### config.mk
export PLATFORM = asap7
export DESIGN_NAME = fetch_sequencer
export DESIGN_NICKNAME = d
export VERILOG_FILES = /design/src/rtl/fetch_sequencer.sv
export SDC_FILE = /design/constraint.sdc
export NUM_CORES = 1
export LEC_CHECK = 0
export ABC_AREA = 1
export ABC_CLOCK_PERIOD_IN_PS = 1168
export BUFFER_PORTS_ARGS = -buffer_cell BUFx2_ASAP7_75t_R
export CORE_MARGIN = 2.5
export CORE_UTILIZATION = 30
export CORNER = TC
export DETAILED_ROUTE_END_ITERATION = 7
export SYNTH_ARGS = -nofsm -noshare
export SYNTH_HDL_FRONTEND = slang
export SYNTH_SLANG_ARGS = --single-unit
### constraint.sdc
# times in ps, capacitances in fF
create_clock -name Clock -period 1168 [get_ports Clock]
set_input_delay 350.4 -clock Clock [delete_from_list [all_inputs] [get_ports Clock]]
set_output_delay 350.4 -clock Clock [all_outputs]
set_load 1 [all_outputs]
### src/rtl/fetch_sequencer.sv
// fetch_sequencer: drives PC load/offset controls, owns a circular return-address stack and halt/resume.
// Optional FETCH_SEQ_SIGNED_BRANCH_EN: signed branches via LoadValue instead of unsigned OffsetEnable.
module fetch_sequencer #(
  parameter int          RAS_DEPTH    = 4,
  parameter logic [15:0] RESET_VECTOR = 16'h0000
) (
  input  logic        Clock,
  input  logic        Reset,
  input  logic [15:0] PcValue,
  input  logic        FetchReady,
  input  logic        Stall,
  input  logic        BranchTaken,
  input  logic [8:0]  BranchOffset,
  input  logic        Jump,
  input  logic        Call,
  input  logic [15:0] JumpTarget,
  input  logic        Return,
  input  logic        Halt,
  input  logic        Resume,
  output logic        LoadEnable,
  output logic [15:0] LoadValue,
  output logic        OffsetEnable,
  output logic [8:0]  Offset,
  output logic        FetchValid,
  output logic        RasOverflow,
  output logic        RasUnderflow
);
  localparam int PW = $clog2(RAS_DEPTH);
  localparam logic [PW:0] FULL = (PW+1)'(RAS_DEPTH);
  typedef enum logic [1:0] {START, FETCH, REDIRECT, HALT} state_t;
  state_t state_q, state_d;
  logic [15:0] ras_q [RAS_DEPTH];
  logic [15:0] ras_d [RAS_DEPTH];
  logic [PW-1:0] wp_q, wp_d, top;
  logic [PW:0] cnt_q, cnt_d;
  logic ovf_q, ovf_d, unf_q, unf_d, redir, empty;
  assign top = wp_q - PW'(1);
  assign empty = cnt_q == '0;
  assign redir = !Stall && (Return || Call || Jump || BranchTaken);
  assign RasOverflow = ovf_q;
  assign RasUnderflow = unf_q;
  always_comb begin
    state_d = state_q;
    ras_d = ras_q;
    wp_d = wp_q;
    cnt_d = cnt_q;
    ovf_d = ovf_q;
    unf_d = unf_q;
    LoadEnable = 1'b1;
    LoadValue = PcValue;
    OffsetEnable = 1'b0;
    Offset = '0;
    FetchValid = 1'b0;
    case (state_q)
      START: begin
        LoadValue = RESET_VECTOR;
        state_d = FETCH;
      end
      FETCH: begin
        FetchValid = 1'b1;
        if (Halt) state_d = HALT;
        else if (redir) begin
          state_d = REDIRECT;
          if (Return) begin
            LoadValue = empty ? RESET_VECTOR : ras_q[top];
            unf_d = unf_q | empty;
            wp_d = empty ? wp_q : top;
            cnt_d = empty ? cnt_q : cnt_q - (PW+1)'(1);
          end else if (Call || Jump) begin
            LoadValue = JumpTarget;
            // a full stack overwrites its oldest slot, which is exactly the next write slot
            if (Call) begin
              ras_d[wp_q] = PcValue + 16'd1;
              wp_d = wp_q + PW'(1);
              ovf_d = ovf_q | (cnt_q == FULL);
              cnt_d = (cnt_q == FULL) ? cnt_q : cnt_q + (PW+1)'(1);
            end
          end else begin
`ifdef FETCH_SEQ_SIGNED_BRANCH_EN
            LoadValue = PcValue + {{7{BranchOffset[8]}}, BranchOffset};
`else
            LoadEnable = 1'b0;
            LoadValue = '0;
            OffsetEnable = 1'b1;
            Offset = BranchOffset;
`endif
          end
        end else if (!Stall && FetchReady) begin
          LoadEnable = 1'b0;
          LoadValue = '0;
        end
      end
      REDIRECT: state_d = FETCH;
      default: state_d = Resume ? FETCH : HALT;
    endcase
  end
  always_ff @(posedge Clock) begin
    ras_q <= ras_d;
    if (Reset) begin
      state_q <= START;
      wp_q <= '0;
      cnt_q <= '0;
      ovf_q <= 1'b0;
      unf_q <= 1'b0;
    end else begin
      state_q <= state_d;
      wp_q <= wp_d;
      cnt_q <= cnt_d;
      ovf_q <= ovf_d;
      unf_q <= unf_d;
    end
  end
endmodule

==> results of run 1 <==
through the flow:
step	hold slack (ps)	cell area (µm²)	total power [W]	util [%]
6_report	51.9	77.0	0.000192	35.3
4_1_cts	52.2	77.0	0.000194	35.3
5_1_grt	52.9	77.0	0.000198	35.3
3_5_place_dp	52.5	74.4	0.000124	34.1
2_1_floorplan	50.7	67.9	0.000116	-
3_3_place_gp	52.1	74.4	0.000124	34.1
layout by cell type, fill, tap and decap left out:
cell / synthesis / routed
OAI21x1: 43 / 43
OR4x1: 1 / 1
OA21x2: 2 / 2
XOR2x2: 13 / 13
DFFHQNx1: 73 / 73
INVx1: 92 / 92
BUFx24: 0 / 2
NOR2x1: 50 / 50
NAND2x2: 5 / 5
AO221x1: 1 / 1
INVx2: 2 / 2
AND3x1: 23 / 23
BUFx4f: 1 / 2
NOR2x2: 3 / 3
BUFx2: 19 / 80
BUFx4: 0 / 9
BUFx10: 0 / 3
AND4x1: 1 / 1
OR3x1: 18 / 18
OAI22x1: 8 / 8
BUFx3: 9 / 1
AOI21x1: 46 / 46
NAND2x1: 62 / 62
AND3x2: 1 / 1
NAND3x1: 4 / 4
AO21x1: 35 / 35
AOI211x1: 1 / 1
AOI22x1: 25 / 25
OA22x2: 7 / 7
AND2x2: 23 / 23
NOR3x1: 3 / 3
sequential cells by signal (all words and copies together) (netlist names):
| register | count |
|---|---|
| RasUnderflow | 1 |
| RasOverflow | 1 |
| state_q | 2 |
| ras_q | 64 |
| wp_q | 2 |
| cnt_q | 3 |
final timing paths:
| path | startpoint | endpoint | slack (ps) | cells past startpoint |
|---|---|---|---|---|
| setup / recovery | Return | LoadValue[14] | 147 | 9 |
| hold / removal | ras_q[17]$_DFFE_PP_ | ras_q[17]$_DFFE_PP_ | 52 | 1 |
| setup reg to reg | wp_q[0]$_SDFFE_PP0P_ | ras_q[18]$_DFFE_PP_ | 745 | 5 |
| hold reg to reg | ras_q[17]$_DFFE_PP_ | ras_q[17]$_DFFE_PP_ | 52 | 1 |
where the power goes:
| group | internal [W] | switching, W | leakage [nW] | total (W) |
|---|---|---|---|---|
| logic | 0.0000150 | 0.0000211 | 47.8 | 0.0000361 |
| registers | 0.0000823 | 0.00000247 | 16.0 | 0.0000848 |
| clock network | 0.0000446 | 0.0000268 | 3.70 | 0.0000714 |
| total | 0.000142 | 0.0000504 | 67.5 | 0.000192 |
layout make-up:
class | instances | area (µm²)
well taps | 108 | 3.15
multi-input cells | 375 | 39.9
flip-flops and latches | 73 | 21.3
repair buffers | 81 | 5.92
clock buffers | 16 | 2.64
fillers | 1079 | 141
inverters | 94 | 4.14
worst reg2reg max path, stage by stage (launching register included):
cell	delay, ps
DFFHQNx1	73
INVx1	33
NOR2x1	95
NAND2x2	149
NOR2x1	38
AOI21x1	19
synthesized netlist by cell type:
master and n:
AO21x1 35, OAI21x1 43, AOI211x1 1, AND4x1 1
BUFx2 19, AND2x2 23, AND3x1 23, OAI22x1 8
BUFx3 9, AND3x2 1, NOR2x1 50, AOI21x1 46
AO221x1 1, BUFx6f 2, OR4x1 1, INVx1 92
NAND2x1 62, NAND2x2 5, INVx2 2, DFFHQNx1 73
NOR3x1 3, NAND3x1 4, AOI22x1 25, XOR2x2 13
OR3x1 18, OA22x2 7, OA21x2 2, BUFx4f 1
NOR2x2 3
cell families after synthesis:
logic type,Yosys count
and+or+nand+nor,194
buffers and inverters,125
DFF,73
AOI/OAI and AO/OA,168
xor gates and xnor gates,13
metal layers:
layer / vias to the layer above / global-route usage (%)
M1: 1983 / -
M2: 2560 / 10.3
M3: 182 / 8.93
M4: 49 / 1.57
M5: 0 / 1.85
M6: 0 / 0
M7: - / 0
==> impl_metrics.toml, run 1 <==
[yosys]
syn_area_um2 = 67.9
synth.area.top_cells = "DFFHQNx1 (31%), NAND2x1 (8.0%), AOI21x1 (7.9%)"
yosysTopAreaCellShare_pct = 31.4
yosysWarnings = 1
synthSimpleGateAreaFrac_pct = 26.5
syn_area_per_cell_um2 = 0.118
ys_ff_latch = 73
ys_seq_area_share_pct = 31.4
syn-instance-count = 573
synthXorXnorAreaFrac_pct = 3.07
syn-num-nets = 624
synth_compound_area_share_pct = 29.2
synth_cell_types = 29
synth_comb_area_leader = "compound AO/OA/AOI/OAI gates"
yosysTopAreaCell = "DFFHQNx1"
synth_fa_ha_area_share_pct = 0

[timing]
final_max_slew_viol_count = 0
rsz0062_at_grt = "no"
fin_ws_ps = 147
hold_viol_final = 0
worst_pin_slew_ps = 232
slew_headroom_pct = 27.4
fmax_mhz = 979
fin_tns_setup_ps = 0
layout_min_cycle_time_ps = 1021
min_period_over_period_pct = 87.4
skew_ps = 3.86
setup_violations = 0

[clocking]
cts_tree = "done"
htreeDepth = 3
clock_path_buffers = 2
clkLatencyLatePin_ps = 64
clkSinkCount = 73
cts_resized = 0
cts_setup_buffers = 0
cts_made_buffers = 9
cts_root_buffer = "BUFx4"
path_clk_slew_ps = 23
holdBufCountCts = 0

[place]
io_buffers = 80
pre_cts_ws_ps = 144
dp_hpwl_um = 1160
place_congestion = 0.515
place_inst = 731

[critical_path]
crit_top_cell = "BUFx2"
path_cells = "BUFx2 > INVx2 > AND3x2 > NOR2x2 > INVx1 > BUFx3 > OR3x1 > AO21x1 > BUFx2"
slowest_delay_ps = 72
crit_fanout = 22
cp_num_buf_inv = 5
startpoint_type = "primary input"
worstSetupPathType = "in2out"
cp_data_arrival_time_ps = 671
cp-end-kind = "output port"
cp_slowest_cell = "INVx1"
worstPathRequired_ps = 818
critical-path-top-delay-family = "buffers and inverters"

[global_route]
grt_usage_pct = 4.65
grt_pass1_vias = 4362
grt_pass1_wl_um = 2380
grt_max_degree = 32
overflow = 0

[cells_and_area]
nets = 685
n_antenna_cell = 0
stdcell_count = 747
post_route_cells_drive_above_1_share_pct = 23.9
areaGrowthSynthToFinish_pct = 13.4

[routing]
vias = 4774
highest_layer = "M5"
drc = 0
wl_m4_um = 101
ant_nets = 0
wl_per_cell_um = 2.09
wl_m2_um = 649
wl_um = 1560
initialDrtViolationCount = 51
first_pass_iters = 2
via_per_inst = 6.39
wl_m3_um = 728

[die]
fp.dieW_um = 20.0
dieArea_um2 = 402
core-area_um2 = 218
die_h_um = 20.0
start_util_pct = 31.1
rows = 54
boundaryPins = 81

[power_and_ir_drop]
power_leakage_nw = 67.5
peakVddDrop_mv = 1.11
power.density_nw_per_um2 = 2500

[flow_run]
cap_violations = 0

[hold_path]
hold_class = "reg2reg"

[outcome]
status = "completed"
Power figures use the tool's default switching activity.
==> run 2: changes to the inputs <==
Settings changed: ABC_AREA 1 to default.
==> run 2 against run 1 <==
Effect of this change: power is 2.4% lower; cell count is 7.9% lower; sequential share of layout area rose by 1.8 points; non-clock buffer count is 3 higher; design area is 6.0% lower; worst hold slack gained 2.6 ps; count of clock-buffer cells in the layout shrank 2; critical path depth down 4; synthesized cell count is 10% lower; largest power group unchanged; highest routed layer unchanged.
==> impl_metrics.toml, run 2 <==
[cells_and_area]
utilization_pct = 34.8
top_register = "ras_q"
largest_register_ff_count = 64
layout_common_cells = "NAND2x1 (101), OA21x2 (85), BUFx2 (82)"
final_common_cell = "NAND2x1"
post_route_cells_drive_above_1_share_pct = 50.2
n_antenna_cell = 0
areaGrowthSynthToFinish_pct = 13.6
stdcell_count = 688
nets = 628
reg_top3 = "ras_q: 64 flops, cnt_q: 3 flops"

[yosys]
yosys_most_used_dff = "DFFHQNx1"
synth_cell_types = 28
syn_area_um2 = 63.7
synth_fa_ha_area_share_pct = 0
ys_ff_latch = 73
syn_area_per_cell_um2 = 0.124
yosysTopAreaCellShare_pct = 33.4
yosysTopAreaCell = "DFFHQNx1"
yosysMostFrequentCell = "NAND2x1"
synthSimpleGateAreaFrac_pct = 23.4
syn-instance-count = 515
ys_seq_area_share_pct = 33.4
syn-num-nets = 566
synthTopCellsByCount = "NAND2x1 (101), OA21x2 (85), DFFHQNx1 (73)"
ys_async_sr_fraction_pct = 0
synth_comb_area_leader = "compound AO/OA/AOI/OAI gates"
synth_compound_area_share_pct = 30.0
synthXorXnorAreaFrac_pct = 5.31
yosysWarnings = 1
synth.area.top_cells = "DFFHQNx1 (33%), NAND2x1 (14%), OA21x2 (14%)"

[critical_path]
cp_num_buf_inv = 2
critical-path-top-delay-family = "simple AND/OR/NAND/NOR gates"
startpoint_type = "primary input"
crit_fanout = 21
worstSetupPathType = "in2out"
cp_data_arrival_time_ps = 602
crit_top_cell = "BUFx2"
reg2reg_from = "wp_q[1]$_SDFFE_PP0P_"
startpoint = "Return"
slowest_delay_ps = 112
path_cells = "BUFx2 > OR4x1 > AND5x1 > AO221x1 > BUFx2"
cp_slowest_cell = "AND5x1"
rrSetupSlack_ps = 744
cp-end-kind = "output port"
worstPathRequired_ps = 818

[power_and_ir_drop]
p_sw_share_pct = 24.8
peakVddDrop_mv = 0.654
p_int_w = 0.000141
pwr-share-clk_pct = 33.8
power_frac_seq_pct = 47.1
power.switching_w = 0.0000465
power_leakage_nw = 69.3
power.density_nw_per_um2 = 2600
pwr-share-comb_pct = 19.1

[clocking]
clock_path_buffers = 2
cts_made_buffers = 9
cts_setup_buffers = 0
clkLatencyLatePin_ps = 63
path_clk_slew_ps = 23
cts_resized = 0
htreeDepth = 3
holdBufCountCts = 0
clkSinkCount = 73
cts_root_buffer = "BUFx4"
cts_tree = "done"

[place]
io_buffers = 80
dp_hpwl_um = 1110
pre_cts_ws_ps = 218
place_inst = 672
place_congestion = 0.542

[die]
start_util_pct = 30.7
core-area_um2 = 208
rows = 53
die_h_um = 19.6
fp.dieW_um = 19.6
boundaryPins = 81
dieArea_um2 = 383

[timing]
rsz0062_at_grt = "no"
slew_headroom_pct = 16.2
layout_min_cycle_time_ps = 953
holdWs_ps = 54.4
skew_ps = 3.47
fmax_mhz = 1050
final_max_slew_viol_count = 0
worst_pin_slew_ps = 268
min_period_over_period_pct = 81.6
fin_ws_ps = 215
fin_tns_setup_ps = 0
hold_viol_final = 0
setup_violations = 0

[outcome]
status = "completed"

[global_route]
grt_pass1_wl_um = 2390
grt_usage_pct = 4.88
grt_pass1_vias = 4453
overflow = 0
grt_max_degree = 69

[routing]
initialDrtViolationCount = 130
wl_um = 1590
drc = 0
vias = 4721
via_per_inst = 6.86
wl_per_cell_um = 2.31
ant_nets = 0
first_pass_iters = 4

[flow_run]
cap_violations = 0

[hold_path]
hold_class = "reg2reg"
min_from = "RasOverflow$_SDFFE_PP0P_"
==> run 2: cell count changes in the layout (fill, tap and decap cells not counted), moves of 17 or more <==
cell / delta
AOI22x1: -25
NAND2x1: +39
AOI21x1: -43
AND3x1: -17
NOR2x1: -47
OA211x2: +50
AO21x1: -17
INVx1: -45
OR2x2: +17
OA21x2: +83
OAI21x1: -41
==> run 2: final timing paths <==
path | to | cells past startpoint
setup / recovery | LoadValue[10] | 5
hold / removal | RasOverflow$_SDFFE_PP0P_ | 1
setup reg to reg | ras_q[45]$_DFFE_PP_ | 5
hold reg to reg | RasOverflow$_SDFFE_PP0P_ | 1
==> run 2: final cells by class <==
class | count | area [µm²]
fillers | 980 | 136
multi-input cells | 362 | 37.4
flip-flops and latches | 73 | 21.3
repair buffers | 84 | 6.18
well taps | 106 | 3.09
clock buffers | 14 | 2.14
inverters | 47 | 2.06
clock inverters | 2 | 0.146
==> run 2: per-stage QoR <==
step                      area (µm²)  power (W)
after CTS                       72.4   0.000189
after detailed placement        70.1   0.000128
final                           72.4   0.000188
after global routing            72.4   0.000193
after global placement          70.1   0.000127
after floorplan                 63.7   0.000119
==> run 2: power groups by stage <==
| stage | clock, W | combinational, W | sequential [W] |
|---|---|---|---|
| 6_report | 0.0000634 | 0.0000360 | 0.0000884 |
| 2_1_floorplan | 0 | 0.0000279 | 0.0000910 |
| 4_1_cts | 0.0000638 | 0.0000362 | 0.0000885 |
| 3_3_place_gp | 0 | 0.0000356 | 0.0000914 |
| 3_5_place_dp | 0 | 0.0000360 | 0.0000915 |
| 5_1_grt | 0.0000664 | 0.0000379 | 0.0000889 |
==> run 2: per-layer routing <==
metal / vias up / track usage (%) / share of wire, % / wire, µm
M5: 0 / 1.52 / 3.5 / 56
M4: 35 / 2.21 / 9.2 / 147
M3: 234 / 8.94 / 44 / 697
M1: 1892 / - / - / -
M2: 2560 / 11.2 / 43 / 689
M6: 0 / 0 / 0 / 0
M7: - / 0 / 0 / 0
==> run 2: cell families after synthesis <==
family	Yosys count
and+or+nand+nor	166
AOI/OAI and AO/OA	175
DFF	73
buffers and inverters	80
xor gates and xnor gates	21
==> run 3: changes to the inputs <==
Settings changed: ABC_AREA from default to 1, ABC_CLOCK_PERIOD_IN_PS 1168 to 825.
Clock period 1168 ps to 825 ps, I/O delays scaled along.
==> run 3 against run 2 <==
Effect of this change: via count up 1.3%; cell count rose by 9.0%; die area increased by 4.8%; register-to-register slack got worse by 340 ps; global-route usage decreased by 0.16 points; clock skew shrank 0.14 ps; design area up 5.6%; sequential power rose by 36%.
==> impl_metrics.toml, run 3 (synthesized netlist as in run 1, its figures left out) <==
[outcome]
status = "completed"

[power_and_ir_drop]
p_sw_share_pct = 28.8
power.density_nw_per_um2 = 3170
power_leakage_nw = 66.4
pwr-share-clk_pct = 29.0
pwr-share-comb_pct = 21.3
power.switching_w = 0.0000697
p_int_w = 0.000172
power_frac_seq_pct = 49.7
peakVddDrop_mv = 0.818

[timing]
skew_ps = 3.34
final_max_slew_viol_count = 0
hold_viol_final = 0
slew_headroom_pct = 27.4
fmax_mhz = 1340
fin_tns_setup_ps = 0
layout_min_cycle_time_ps = 748
rsz0062_at_grt = "no"
setup_violations = 0
worst_pin_slew_ps = 232
min_period_over_period_pct = 90.6

[clocking]
path_clk_slew_ps = 22
cts_resized = 0
clock_path_buffers = 2
clkLatencyLatePin_ps = 62
htreeDepth = 3
cts_root_buffer = "BUFx4"
clkSinkCount = 73
cts_setup_buffers = 0
cts_tree = "done"
holdBufCountCts = 0
cts_made_buffers = 9

[cells_and_area]
multi_input_area_um2 = 39.9
post_route_cells_drive_above_1_share_pct = 24.3
largest_register_ff_count = 64
areaGrowthSynthToFinish_pct = 12.5
final_common_cell = "INVx1"
nFillCells = 1095
regArea_um2 = 21.3
layout_common_cells = "INVx1 (92), BUFx2 (82), DFFHQNx1 (73)"
n_antenna_cell = 0
reg_top3 = "ras_q: 64 flops, cnt_q: 3 flops"
top_register = "ras_q"
utilization_pct = 35.0
nets = 688

[critical_path]
path_cells = "BUFx2 > NOR2x1 > AND3x2 > NOR2x2 > INVx1 > BUFx6f > NOR2x1 > AND2x2 > OAI22x1 > BUFx2"
worstPathRequired_ps = 578
crit_fanout = 16
startpoint_type = "primary input"
cp_data_arrival_time_ps = 500
cp_slowest_cell = "INVx1"
cp-end-kind = "output port"
slowest_delay_ps = 46
worstSetupPathType = "in2out"

[die]
rows = 54
boundaryPins = 81
core-area_um2 = 218
fp.dieW_um = 20.0
start_util_pct = 31.1
dieArea_um2 = 402
die_h_um = 20.0

[global_route]
grt_pass1_wl_um = 2420
grt_max_degree = 32
overflow = 0
grt_pass1_vias = 4374
grt_usage_pct = 4.72

[hold_path]
hold_class = "reg2reg"

[routing]
vias = 4784
wl_um = 1580
ant_nets = 0
via_per_inst = 6.38
initialDrtViolationCount = 101
wl_per_cell_um = 2.10
first_pass_iters = 4
drc = 0

[place]
dp_hpwl_um = 1170
place_congestion = 0.509
io_buffers = 80

[flow_run]
cap_violations = 0
run 3: changes by cell type in the layout (fill, tap and decap cells not counted), moves of 25 or more:
| cell | change |
|---|---|
| AOI21x1 | +43 |
| AOI22x1 | +25 |
| INVx1 | +45 |
| NAND2x1 | -39 |
| NOR2x1 | +47 |
| OA211x2 | -50 |
| OA21x2 | -83 |
| OAI21x1 | +41 |
run 3: power by group through the flow:
stage	clock network, W	registers, W	logic, W
5_1_grt	0.0000744	0.000121	0.0000546
2_1_floorplan	0	0.000124	0.0000402
3_3_place_gp	0	0.000125	0.0000518
3_5_place_dp	0	0.000125	0.0000519
4_1_cts	0.0000711	0.000120	0.0000520
6_report	0.0000702	0.000120	0.0000516
run 3: critical path: cells and delay by family:
kind,cells,cell delay [ps]
buffers and inverters,4,131
AND/OR/NAND/NOR,5,104
AO/OA/AOI/OAI,1,11
run 3: area by class of cell:
class                   count  area share (%)
clock inverters             1          0.0954
inverters                  94            5.42
clock buffers              15            2.12
multi-input cells         375            52.2
flip-flops and latches     73            27.9
repair buffers             84            8.17
well taps                 108            4.12
run 3: path summary, 6_finish.rpt:
kind | from | to | slack, ps | cells after the start
worst min register to register | ras_q[33]$_DFFE_PP_ | ras_q[33]$_DFFE_PP_ | 52 | 1
worst max register to register | wp_q[0]$_SDFFE_PP0P_ | ras_q[18]$_DFFE_PP_ | 404 | 5
worst max-delay path | Call | LoadValue[3] | 77 | 10
worst min-delay path | ras_q[33]$_DFFE_PP_ | ras_q[33]$_DFFE_PP_ | 52 | 1
run 3: stage by stage:
step | instance area (µm²) | total power, W | worst slack (ps) | hold WS, ps | instances
6_report | 76.4 | 0.000242 | 77.4 | 52.4 | 750
3_3_place_gp | 74.7 | 0.000176 | 82.5 | 52.5 | 734
4_1_cts | 76.4 | 0.000243 | 79.1 | 52.6 | 750
3_5_place_dp | 74.7 | 0.000176 | 80.3 | 52.6 | 734
2_1_floorplan | 67.9 | 0.000165 | 146 | 50.7 | 573
5_1_grt | 76.4 | 0.000250 | 67.1 | 54.0 | 750
run 3: metal layers:
layer | routed length, µm | GRT usage, % | up-vias
M6 | 0 | 0 | 0
M5 | 85 | 2.05 | 2
M7 | 0 | 0 | -
M2 | 656 | 10.6 | 2545
M4 | 103 | 1.31 | 56
M3 | 731 | 9.02 | 192
M1 | - | - | 1989
